<file path="src/rtl/led_seq_ctrl_if.sv">
// Control, ROM and LED signal bundle for the LED pattern sequencer.
interface led_seq_ctrl_if;
    logic        start;
    logic        stop;
    logic        dir;
    logic [3:0]  rom_data_r;
    logic [3:0]  rom_data_l;
    logic [11:0] rom_addr;
    logic        rom_en;
    logic        rom_sel;
    logic [3:0]  led;
    logic        busy;
    logic        step_done;

    // Environment side: issues requests, serves ROM data, observes outputs.
    modport master (
        output start, stop, dir, rom_data_r, rom_data_l,
        input  rom_addr, rom_en, rom_sel, led, busy, step_done
    );

    // Sequencer side.
    modport slave (
        input  start, stop, dir, rom_data_r, rom_data_l,
        output rom_addr, rom_en, rom_sel, led, busy, step_done
    );
endinterface

</file>
<file path="src/rtl/led_seq_ctrl.sv">
// LED pattern sequencer: steps through a pattern ROM once every CLK_DIV
// cycles, choosing the shift-right or shift-left ROM per step.
module led_seq_ctrl #(
    parameter int unsigned CLK_DIV  = 50000000,
    parameter logic [11:0] ADDR_MAX = 12'hFFF
) (
    input logic           clk,
    input logic           rst_n,
    led_seq_ctrl_if.slave bus
);

    localparam int unsigned CNT_W = $clog2(CLK_DIV);
    // Last WAIT count value; WAIT spans CLK_DIV-2 cycles so FETCH recurs every CLK_DIV.
    localparam logic [CNT_W-1:0] CNT_LAST = CNT_W'(CLK_DIV - 3);

    localparam logic [1:0] S_IDLE    = 2'd0;
    localparam logic [1:0] S_FETCH   = 2'd1;
    localparam logic [1:0] S_CAPTURE = 2'd2;
    localparam logic [1:0] S_WAIT    = 2'd3;

    logic [1:0]       state_q, state_d;
    logic [CNT_W-1:0] cnt_q, cnt_d;
    logic [11:0]      addr_q, addr_d;
    logic [3:0]       led_q, led_d;
    logic             sel_q, sel_d;
    logic             en_q, en_d;
    logic             busy_q, busy_d;
    logic             step_q, step_d;

    // Next-state, datapath and registered-output decode.
    always_comb begin
        state_d = state_q;
        cnt_d   = cnt_q;
        addr_d  = addr_q;
        led_d   = led_q;
        sel_d   = sel_q;
        step_d  = 1'b0;

        case (state_q)
            S_IDLE: begin
                if (bus.start && !bus.stop) begin
                    state_d = S_FETCH;
                    sel_d   = bus.dir;
                end
            end
            S_FETCH: begin
                state_d = bus.stop ? S_IDLE : S_CAPTURE;
            end
            S_CAPTURE: begin
                // A stop here drops the step entirely: no LED update, no advance.
                if (bus.stop) begin
                    state_d = S_IDLE;
                end else begin
                    state_d = S_WAIT;
                    cnt_d   = '0;
                    led_d   = sel_q ? bus.rom_data_l : bus.rom_data_r;
                    step_d  = 1'b1;
                    addr_d  = (addr_q == ADDR_MAX) ? 12'd0 : 12'(addr_q + 12'd1);
                end
            end
            S_WAIT: begin
                if (bus.stop) begin
                    state_d = S_IDLE;
                end else if (cnt_q == CNT_LAST) begin
                    state_d = S_FETCH;
                    sel_d   = bus.dir;
                end else begin
                    cnt_d = cnt_q + CNT_W'(1);
                end
            end
            default: begin
                state_d = S_IDLE;
            end
        endcase

        en_d   = (state_d == S_FETCH);
        busy_d = (state_d != S_IDLE);
    end

    // State and output registers.
    always_ff @(posedge clk or negedge rst_n) begin
        if (!rst_n) begin
            state_q <= S_IDLE;
            cnt_q   <= '0;
            addr_q  <= 12'd0;
            led_q   <= 4'h0;
            sel_q   <= 1'b0;
            en_q    <= 1'b0;
            busy_q  <= 1'b0;
            step_q  <= 1'b0;
        end else begin
            state_q <= state_d;
            cnt_q   <= cnt_d;
            addr_q  <= addr_d;
            led_q   <= led_d;
            sel_q   <= sel_d;
            en_q    <= en_d;
            busy_q  <= busy_d;
            step_q  <= step_d;
        end
    end

    assign bus.rom_addr  = addr_q;
    assign bus.rom_en    = en_q;
    assign bus.rom_sel   = sel_q;
    assign bus.led       = led_q;
    assign bus.busy      = busy_q;
    assign bus.step_done = step_q;

endmodule

</file>
<file path="src/flat_wrapper.sv">
// flat-port wrapper written by rule: the top's interface ports become plain ports
module led_seq_ctrl_flat 
#(
    parameter int unsigned CLK_DIV  = 50000000,
    parameter logic [11:0] ADDR_MAX = 12'hFFF
)
  (clk, rst_n, bus_start, bus_stop, bus_dir, bus_rom_data_r, bus_rom_data_l, bus_rom_addr, bus_rom_en, bus_rom_sel, bus_led, bus_busy, bus_step_done);
  led_seq_ctrl_if bus_i ();
  input logic clk;
  input logic rst_n;
  input wire logic [$bits(bus_i.start)-1:0] bus_start;
  input wire logic [$bits(bus_i.stop)-1:0] bus_stop;
  input wire logic [$bits(bus_i.dir)-1:0] bus_dir;
  input wire logic [$bits(bus_i.rom_data_r)-1:0] bus_rom_data_r;
  input wire logic [$bits(bus_i.rom_data_l)-1:0] bus_rom_data_l;
  output wire logic [$bits(bus_i.rom_addr)-1:0] bus_rom_addr;
  output wire logic [$bits(bus_i.rom_en)-1:0] bus_rom_en;
  output wire logic [$bits(bus_i.rom_sel)-1:0] bus_rom_sel;
  output wire logic [$bits(bus_i.led)-1:0] bus_led;
  output wire logic [$bits(bus_i.busy)-1:0] bus_busy;
  output wire logic [$bits(bus_i.step_done)-1:0] bus_step_done;
  assign bus_i.start = bus_start;
  assign bus_i.stop = bus_stop;
  assign bus_i.dir = bus_dir;
  assign bus_i.rom_data_r = bus_rom_data_r;
  assign bus_i.rom_data_l = bus_rom_data_l;
  assign bus_rom_addr = bus_i.rom_addr;
  assign bus_rom_en = bus_i.rom_en;
  assign bus_rom_sel = bus_i.rom_sel;
  assign bus_led = bus_i.led;
  assign bus_busy = bus_i.busy;
  assign bus_step_done = bus_i.step_done;
  led_seq_ctrl #(.CLK_DIV(CLK_DIV), .ADDR_MAX(ADDR_MAX)) u_core (.clk(clk), .rst_n(rst_n), .bus(bus_i));
endmodule
</file>
<file path="config.mk">
export PLATFORM = asap7
export DESIGN_NAME = led_seq_ctrl_flat
export DESIGN_NICKNAME = d
export VERILOG_FILES = /design/src/rtl/led_seq_ctrl_if.sv /design/src/rtl/led_seq_ctrl.sv /design/src/flat_wrapper.sv
export SDC_FILE = /design/constraint.sdc
export NUM_CORES = 1
export LEC_CHECK = 0
export ABC_AREA = 0
export ABC_CLOCK_PERIOD_IN_PS = 740
export BUFFER_PORTS_ARGS = -buffer_cell BUFx2_ASAP7_75t_R
export CORE_ASPECT_RATIO = 0.7
export CORE_MARGIN = 1
export CORE_UTILIZATION = 43
export CORNER = WC
export CTS_CLUSTER_DIAMETER = 5
export DETAILED_ROUTE_END_ITERATION = 8
export GPL_ROUTABILITY_DRIVEN = 0
export PLACE_DENSITY_LB_ADDON = 0.3
export REMOVE_ABC_BUFFERS = 1
export SLEW_MARGIN = 20
export SYNTH_ARGS = -nofsm -noshare
export SYNTH_HDL_FRONTEND = slang
export SYNTH_SLANG_ARGS = --single-unit
</file>
<file path="constraint.sdc">
# times in ps, capacitances in fF
create_clock -name clk -period 740 [get_ports clk]
set_clock_uncertainty 10 [all_clocks]
set_input_delay 148 -clock clk [delete_from_list [all_inputs] [get_ports clk]]
set_output_delay 148 -clock clk [all_outputs]
set_load 1 [all_outputs]
</file>
==> results.json, run 1 <==
{
  "dr.pass1.iters": 4,
  "peakVddDrop_v": 0.00221,
  "fp.dieH_um": 9.63,
  "async_reset_ff_share_pct": 100,
  "fin_util_pct": 53.6,
  "worst_slew_pin_slew_ps": 198,
  "wire_per_inst_um": 1.63,
  "placed_cells": 363,
  "grt_max_degree": 31,
  "synthCells": 235,
  "regArea_um2": 18.2,
  "start_util_pct": 45.2,
  "cts_resized": 0,
  "fill_cells": 417,
  "timing.slew.headroom_pct": 38.2,
  "critPathKind": "reg -> reg",
  "crit_fanout": 7,
  "place_ws_ps": 162,
  "end_kind": "flip-flop",
  "ys_warn_count": 1,
  "via_per_inst": 6.28,
  "r2r_end": "u_core.cnt_q[25]",
  "die_w_um": 12.9,
  "critical_path_required_ps": 786,
  "synth_flop_cell": "DFFASRHQNx1",
  "slew_viol_final": 0,
  "tns_ps": 0,
  "drt_wl_total_um": 606,
  "reg2reg_slack_ps": 197,
  "hold_viol_final": 0,
  "ys_seq_area_share_pct": 50.9,
  "syn_avg_cell_area_um2": 0.152,
  "grt_remaining_overflow": 0,
  "io_pins": 33,
  "diodes": 0,
  "portBuffers": 32,
  "worstPathArrival_ps": 589,
  "wl_m2_um": 280,
  "drive_gt1_share_pct": 26.5,
  "nets": 329,
  "multi_input_area_um2": 15.4,
  "cts_setup_buffers": 0,
  "drv_cap": 0,
  "holdWs_ps": 65.2,
  "clk_latency_ps": 83,
  "postRouteAntennaNets": 0,
  "clk_path_buf_depth": 2,
  "row_count": 27,
  "grt_pass1_wl_um": 1000,
  "die-area_um2": 124,
  "worst-r2r-cell-count": 6,
  "grt_util_all_layers_pct": 6.34,
  "drcViolationCount": 0,
  "synth.area.top_cells": "DFFASRHQNx1, OR4x1, XNOR2x2",
  "wl_m3_um": 251,
  "rsz0062_at_grt": "false",
  "finalNonFillerCells": 371,
  "wl_m4_um": 55,
  "reg2reg_from": "u_core.cnt_q[13]",
  "status": "completed",
  "hpwlAfterDp_um": 465,
  "placed_cell_area_um2": 41.3,
  "cts_sinks": 48,
  "clkSlewWorstSetupHoldPaths_ps": 38,
  "fin_crit_sh_pct": 73.3,
  "via_count": 2329,
  "p_leak_nw": 376,
  "finalCriticalPeriod_ps": 543,
  "core_area_um2": 79.1,
  "root_buffer": "BUFx4",
  "yosysTopAreaCellShare_pct": 50.9,
  "drt_iter0_markers": 55,
  "hp-class": "in -> async",
  "postCtsHoldBufs": 0,
  "critPathLaunchType": "flip-flop",
  "finalWorstSetupSlack_ps": 197,
  "numCtsBuffers": 5,
  "p_per_area_nw_per_um2": 3380,
  "tritoncts": "done",
  "total_power_mw": 0.144,
  "grt_pass1_vias": 2164,
  "finalSetupViolations": 0,
  "fmax_mhz": 1840,
  "final_area_um2": 42.4,
  "ys_types": 27,
  "final_cell_mix": "DFFASRHQNx1, TIEHIx1, INVx1",
  "area_growth_pct": 18.6,
  "yosys_register_bits": 48,
  "htreeDepth": 2,
  "yosys.area.top_type": "DFFASRHQNx1",
  "synth_area_um2": 35.8
}
cell usage after synthesis (4+ instances only):
library cell  number
DFFASRHQNx1       48
INVx1             35
OR3x1             17
OR4x1             17
AND3x1            15
NAND2x1           15
OAI21x1           10
OR2x2             10
XNOR2x2           10
AOI21x1            9
AND2x2             8
NOR2x1             6
OA211x2            5
AO21x1             4
BUFx2              4
OR5x1              4
where the power goes:
group          switching [mW]  internal [mW]  total [mW]  leakage [nW]
clock network          0.0185         0.0220      0.0405          20.0
registers             0.00958         0.0572      0.0669           102
logic                  0.0167         0.0192      0.0362           253
worst max-delay path, stage by stage (launching register included):
cell	delay, ps
DFFASRHQNx1	137
OR4x1	74
OR4x1	59
OR4x1	93
OR3x1	61
XOR2x2	52
AND2x2	28
how the worst max path moves through the flow:
| stage | to | slack, ps | depth (start not counted) | startpoint |
|---|---|---|---|---|
| floorplan | u_core.bus.led[0] | 159 | 5 | bus_stop |
| global placement | u_core.bus.rom_addr[11] | 168 | 7 | bus_stop |
| detailed placement | u_core.bus.rom_addr[11] | 162 | 7 | bus_stop |
| CTS | u_core.cnt_q[25] | 196 | 6 | u_core.cnt_q[13] |
| global route | u_core.cnt_q[25] | 185 | 6 | u_core.cnt_q[13] |
| finish | u_core.cnt_q[25] | 197 | 6 | u_core.cnt_q[13] |
logic make-up after synthesis:
family	count (synthesis)	share of synthesized area [%]
AOI/OAI and AO/OA	34	12.2
xor gates and xnor gates	13	5.83
buffers and inverters	42	5.83
DFF	48	50.9
other	1	0.122
and+or+nand+nor	97	25.2
flip-flops by register name (all words and copies together) (netlist names):
signal and count:
u_core.cnt_q 26, u_core.state_q 2, u_core.bus.rom_en 1, u_core.bus.step_done 1, u_core.bus.busy 1, u_core.bus.led 4, u_core.bus.rom_addr 12, u_core.bus.rom_sel 1
layer usage:
| layer | vias to the layer above | part of all wire [%] | GRT usage [%] |
|---|---|---|---|
| M7 | - | 0 | 0 |
| M6 | 0 | 0 | 0 |
| M5 | 0 | 3.1 | 2.29 |
| M4 | 25 | 9.1 | 2.32 |
| M3 | 132 | 41 | 10.2 |
| M2 | 1266 | 46 | 16.6 |
| M1 | 906 | - | - |
layout make-up:
type                    instances  area share (%)
clock buffers                   8            2.58
inverters                      35            3.61
multi-input cells             144            36.4
flip-flops and latches         48            42.9
well taps                      54            3.71
tie cells                      48            4.95
repair buffers                 34            5.84
Note: power is estimated with default switching activity, not from simulation.
==> inputs of run 2 (changes only) <==
Settings changed: ABC_CLOCK_PERIOD_IN_PS 740 to 540.
Clock period 740 ps to 540 ps, I/O delays scaled along.
==> run 2 against run 1 <==
Core utilization up 1.1 points. Setup slack worse by 180 ps. Critical path type unchanged. Total power up 32%. Sequential power up 35%. Final cell count up 4.0%. Sequential share of layout area down 0.87 points. Routed wire length up 6.3%. Combinational power up 44%. Cell area up 2.1%. Critical endpoint unchanged. Via count up 3.4%.
==> results.json, run 2 (synthesis gave the netlist of run 1 again) <==
{
  "cts_setup_buffers": 0,
  "clk_latency_ps": 84,
  "die-area_um2": 124,
  "p_leak_nw": 392,
  "critical_path_required_ps": 587,
  "worstPathArrival_ps": 570,
  "fin_crit_sh_pct": 96.8,
  "row_count": 27,
  "area_growth_pct": 21.0,
  "p_int_mw": 0.127,
  "core_area_um2": 79.1,
  "critPathKind": "reg -> reg",
  "grt_util_all_layers_pct": 6.75,
  "drt_wl_total_um": 644,
  "fin_util_pct": 54.7,
  "nets": 344,
  "final_cell_mix": "BUFx2, DFFASRHQNx1, TIEHIx1",
  "fill_cells": 420,
  "postCtsHoldBufs": 0,
  "rsz0062_at_grt": "false",
  "clk_path_buf_depth": 2,
  "cts_resized": 0,
  "fp.dieH_um": 9.63,
  "top_register": "u_core.cnt_q",
  "grt_remaining_overflow": 0,
  "placed_cells": 378,
  "power_switching_mw": 0.0618,
  "portBuffers": 32,
  "wl_m4_um": 62,
  "swShare_pct": 32.7,
  "start_util_pct": 45.2,
  "fmax_mhz": 1910,
  "io_pins": 33,
  "critPathLaunchType": "flip-flop",
  "hpwlAfterDp_um": 502,
  "timing.slew.headroom_pct": 48.1,
  "largest_reg_flops": 26,
  "die_w_um": 12.9,
  "seqPwrFrac_pct": 48.0,
  "numCtsBuffers": 5,
  "slew_viol_final": 0,
  "htreeDepth": 2,
  "grt_pass1_vias": 2259,
  "dr.pass1.iters": 2,
  "finalNonFillerCells": 386,
  "peakVddDrop_v": 0.00283,
  "hold_viol_final": 0,
  "finalSetupViolations": 0,
  "power_frac_comb_pct": 27.6,
  "wire_per_inst_um": 1.67,
  "clkSlewWorstSetupHoldPaths_ps": 39,
  "placed_cell_area_um2": 42.5,
  "diodes": 0,
  "finalCriticalPeriod_ps": 523,
  "end_kind": "flip-flop",
  "drive_gt1_share_pct": 29.8,
  "grt_max_degree": 26,
  "holdWs_ps": 32.8,
  "pwr-share-clk_pct": 24.4,
  "wl_m3_um": 281,
  "layout_commonest_cell": "BUFx2",
  "root_buffer": "BUFx4",
  "drt_iter0_markers": 64,
  "worst-r2r-cell-count": 6,
  "crit_fanout": 6,
  "drv_cap": 0,
  "cts_sinks": 48,
  "grt_pass1_wl_um": 1050,
  "postRouteAntennaNets": 0,
  "p_per_area_nw_per_um2": 4360,
  "via_per_inst": 6.24,
  "status": "completed",
  "wl_m2_um": 283,
  "drcViolationCount": 0,
  "tritoncts": "done",
  "worst_slew_pin_slew_ps": 166,
  "final_area_um2": 43.3,
  "hp-class": "in -> async",
  "via_count": 2409
}
## run 2: cell types whose count changed in the layout (fill, tap and decap cells not counted)
cell    delta
BUFx10     -2
BUFx5      +1
BUFx2     +16
## run 2: cell type report
type	count	area (um2)	area share, %
Multi-Input combinational cell	144	15.4	35.7
Tap cell	54	1.57	3.64
Timing Repair Buffer	49	3.62	8.35
Sequential cell	48	18.2	42.0
Tie cell	48	2.10	4.85
Inverter	35	1.53	3.54
Clock buffer	8	0.831	1.92
## run 2: power by group through the flow
stage / Sequential (mW) / Clock, mW / Combinational, mW
global placement: 0.0920 / 0 / 0.0520
detailed placement: 0.0923 / 0 / 0.0525
floorplan: 0.0912 / 0 / 0.0330
CTS: 0.0905 / 0.0468 / 0.0527
global route: 0.0916 / 0.0488 / 0.0556
finish: 0.0906 / 0.0461 / 0.0521
## run 2: final timing paths
check,end,startpoint,slack [ps]
worst max-delay path,u_core.cnt_q[25],u_core.cnt_q[2],17
worst min-delay path,u_core.bus.step_done,rst_n,33
worst max register to register,u_core.cnt_q[25],u_core.cnt_q[2],17
worst min register to register,u_core.bus.led[0],u_core.bus.led[0],75
max in group asynchronous,u_core.cnt_q[5],rst_n,344
min in group clk,u_core.bus.rom_sel,bus_dir,61
## run 2: routing by layer
layer,vias up,global-route usage (%),part of all wire (%)
M1,936,-,-
M2,1318,16.5,44
M3,132,12.1,44
M4,23,2.77,9.6
M5,0,1.84,2.6
M6,0,0,0
M7,-,0,0
## run 2: metrics by stage
step	power, mW	setup TNS (ps)	setup WS (ps)
global placement	0.144	0	25.6
global route	0.196	0	8.84
CTS	0.190	0	17.9
floorplan	0.124	-59.8	-15.0
finish	0.189	0	17.3
detailed placement	0.145	0	23.0
## run 2: critical path: stages (launching register included)
cell and delay [ps]:
DFFASRHQNx1 131, OR4x1 72, OR4x1 65, OR4x1 82
OR3x1 58, XOR2x2 52, AND2x2 27
==> inputs of run 3 (changes only) <==
Settings changed: ABC_CLOCK_PERIOD_IN_PS 540 to 435.
Clock period 540 ps to 435 ps, I/O delays scaled along.
==> run 3 against run 2 <==
The run now ends with negative setup slack unresolved. Clock power grew 31%. Setup slack got worse by 75 ps. Core utilization rose by 5.5 points. Final cell count rose by 13%. Register-to-register slack lost 75 ps. Highest routed layer unchanged. Cell area up 10%. Via count is 11% higher. Combinational power up 53%. Global-route usage grew 0.49 points. Non-clock buffer count rose by 49.
==> results.json, run 3 (synthesis gave the netlist of run 1 again) <==
{
  "status": "complete, but fails checks",
  "violations": "negative setup slack",
  "finalCriticalPeriod_ps": 493,
  "drv_cap": 0,
  "top_register": "u_core.cnt_q",
  "finalSetupViolations": 19,
  "row_count": 27,
  "peakVddDrop_v": 0.00266,
  "critPathKind": "reg -> reg",
  "timing.slew.headroom_pct": 56.4,
  "fin_crit_sh_pct": 113,
  "drcViolationCount": 0,
  "htreeDepth": 2,
  "grt_remaining_overflow": 0,
  "fmax_mhz": 2030,
  "io_pins": 33,
  "drt_iter0_markers": 53,
  "tritoncts": "done",
  "clkSlewWorstSetupHoldPaths_ps": 40,
  "holdWs_ps": 5.57,
  "diodes": 0,
  "drive_gt1_share_pct": 39.4,
  "via_per_inst": 6.16,
  "portBuffers": 32,
  "slew_viol_final": 0,
  "worst_slew_pin_slew_ps": 139,
  "dr.pass1.iters": 4,
  "grt_util_all_layers_pct": 7.23,
  "critical_path_required_ps": 479,
  "area_growth_pct": 33.1,
  "layout_commonest_cell": "BUFx2",
  "global_route.usage.m4_pct": 2.35,
  "rsz0062_at_grt": "true",
  "clk_latency_ps": 82,
  "p_per_area_nw_per_um2": 5230,
  "cts_sinks": 48,
  "grt-busiest-layer": "M2",
  "m2_usage_pct": 18.0,
  "numCtsBuffers": 5,
  "postRouteAntennaNets": 0,
  "hold_viol_final": 0,
  "die_w_um": 12.9,
  "drt_wl_total_um": 698,
  "largest_reg_flops": 26,
  "nets": 393,
  "grt_max_degree": 30,
  "clk_path_buf_depth": 2,
  "worstPathArrival_ps": 537,
  "fin_util_pct": 60.2,
  "fp.dieH_um": 9.63,
  "fill_cells": 421,
  "grt_pass1_wl_um": 1150,
  "end_kind": "flip-flop",
  "start_util_pct": 45.2,
  "tns_ps": -465,
  "root_buffer": "BUFx4",
  "final_cell_mix": "BUFx2, DFFASRHQNx1, TIEHIx1",
  "m3_usage_pct": 13.6,
  "hpwlAfterDp_um": 524,
  "p_leak_nw": 486,
  "via_count": 2678,
  "hp-class": "in -> async",
  "core_area_um2": 79.1,
  "critPathLaunchType": "flip-flop",
  "crit_fanout": 5,
  "die-area_um2": 124,
  "finalWorstSetupSlack_ps": -58.2,
  "grt_pass1_vias": 2525,
  "wire_per_inst_um": 1.60
}
[run 3: path summary, 6_finish.rpt]
kind | slack [ps] | cells past startpoint | endpoint | startpoint
max | -58 | 6 | u_core.cnt_q[25] | u_core.cnt_q[5]
min | 6 | 1 | u_core.bus.led[1] | rst_n
max reg2reg | -58 | 6 | u_core.cnt_q[25] | u_core.cnt_q[5]
min reg2reg | 73 | 1 | u_core.bus.led[2] | u_core.bus.led[2]
max in group asynchronous | 273 | 2 | u_core.cnt_q[25] | rst_n
min in group clk | 43 | 3 | u_core.bus.rom_sel | bus_dir
[run 3: timing repair]
item | in CTS | in global routing
hold buffers | 0 | 0
resized for setup | 11 | 7
setup buffers | 10 | 5
pin swaps | 21 | 19
setup endpoints to repair | 20 | 24
gates cloned | 1 | 0
hold endpoints to repair | 0 | 0
[run 3: metrics by stage]
step / worst slack (ps) / cell area, um2 / cells / power, mW
2_1_floorplan: -120 / 37.3 / 275 / 0.154
3_3_place_gp: -52.0 / 45.0 / 412 / 0.184
4_1_cts: -54.4 / 47.1 / 431 / 0.248
6_report: -58.2 / 47.6 / 435 / 0.249
5_1_grt: -68.5 / 47.6 / 435 / 0.259
3_5_place_dp: -62.3 / 45.0 / 412 / 0.185
[run 3: power breakdown]
part | leakage [nW] | switching (mW) | internal [mW]
registers | 102 | 0.0112 | 0.0972
logic | 368 | 0.0368 | 0.0425
clock network | 15.9 | 0.0315 | 0.0291
[run 3: worst max-delay path, cell delays in order, from the launching register on]
cell	delay [ps]
DFFASRHQNx1	105
OR4x1	70
OR4x1	65
OR4x1	78
OR3x1	58
XOR2x2	52
AND2x2	28
[run 3: layer usage]
layer | vias up | wire length [um] | part of all wire, %
M7 | - | 0 | 0
M3 | 147 | 319 | 46
M2 | 1474 | 289 | 41
M4 | 23 | 74 | 11
M5 | 0 | 14 | 2.0
M1 | 1034 | - | -
M6 | 0 | 0 | 0
[run 3: layout make-up]
cell class | count | area [um2] | share of cell area, %
clock buffers | 7 | 0.860 | 1.81
clock inverters | 1 | 0.0729 | 0.153
inverters | 35 | 1.55 | 3.25
multi-input cells | 144 | 15.6 | 32.8
flip-flops and latches | 48 | 18.2 | 38.2
well taps | 54 | 1.57 | 3.31
tie cells | 48 | 2.10 | 4.41
repair buffers | 98 | 7.64 | 16.0
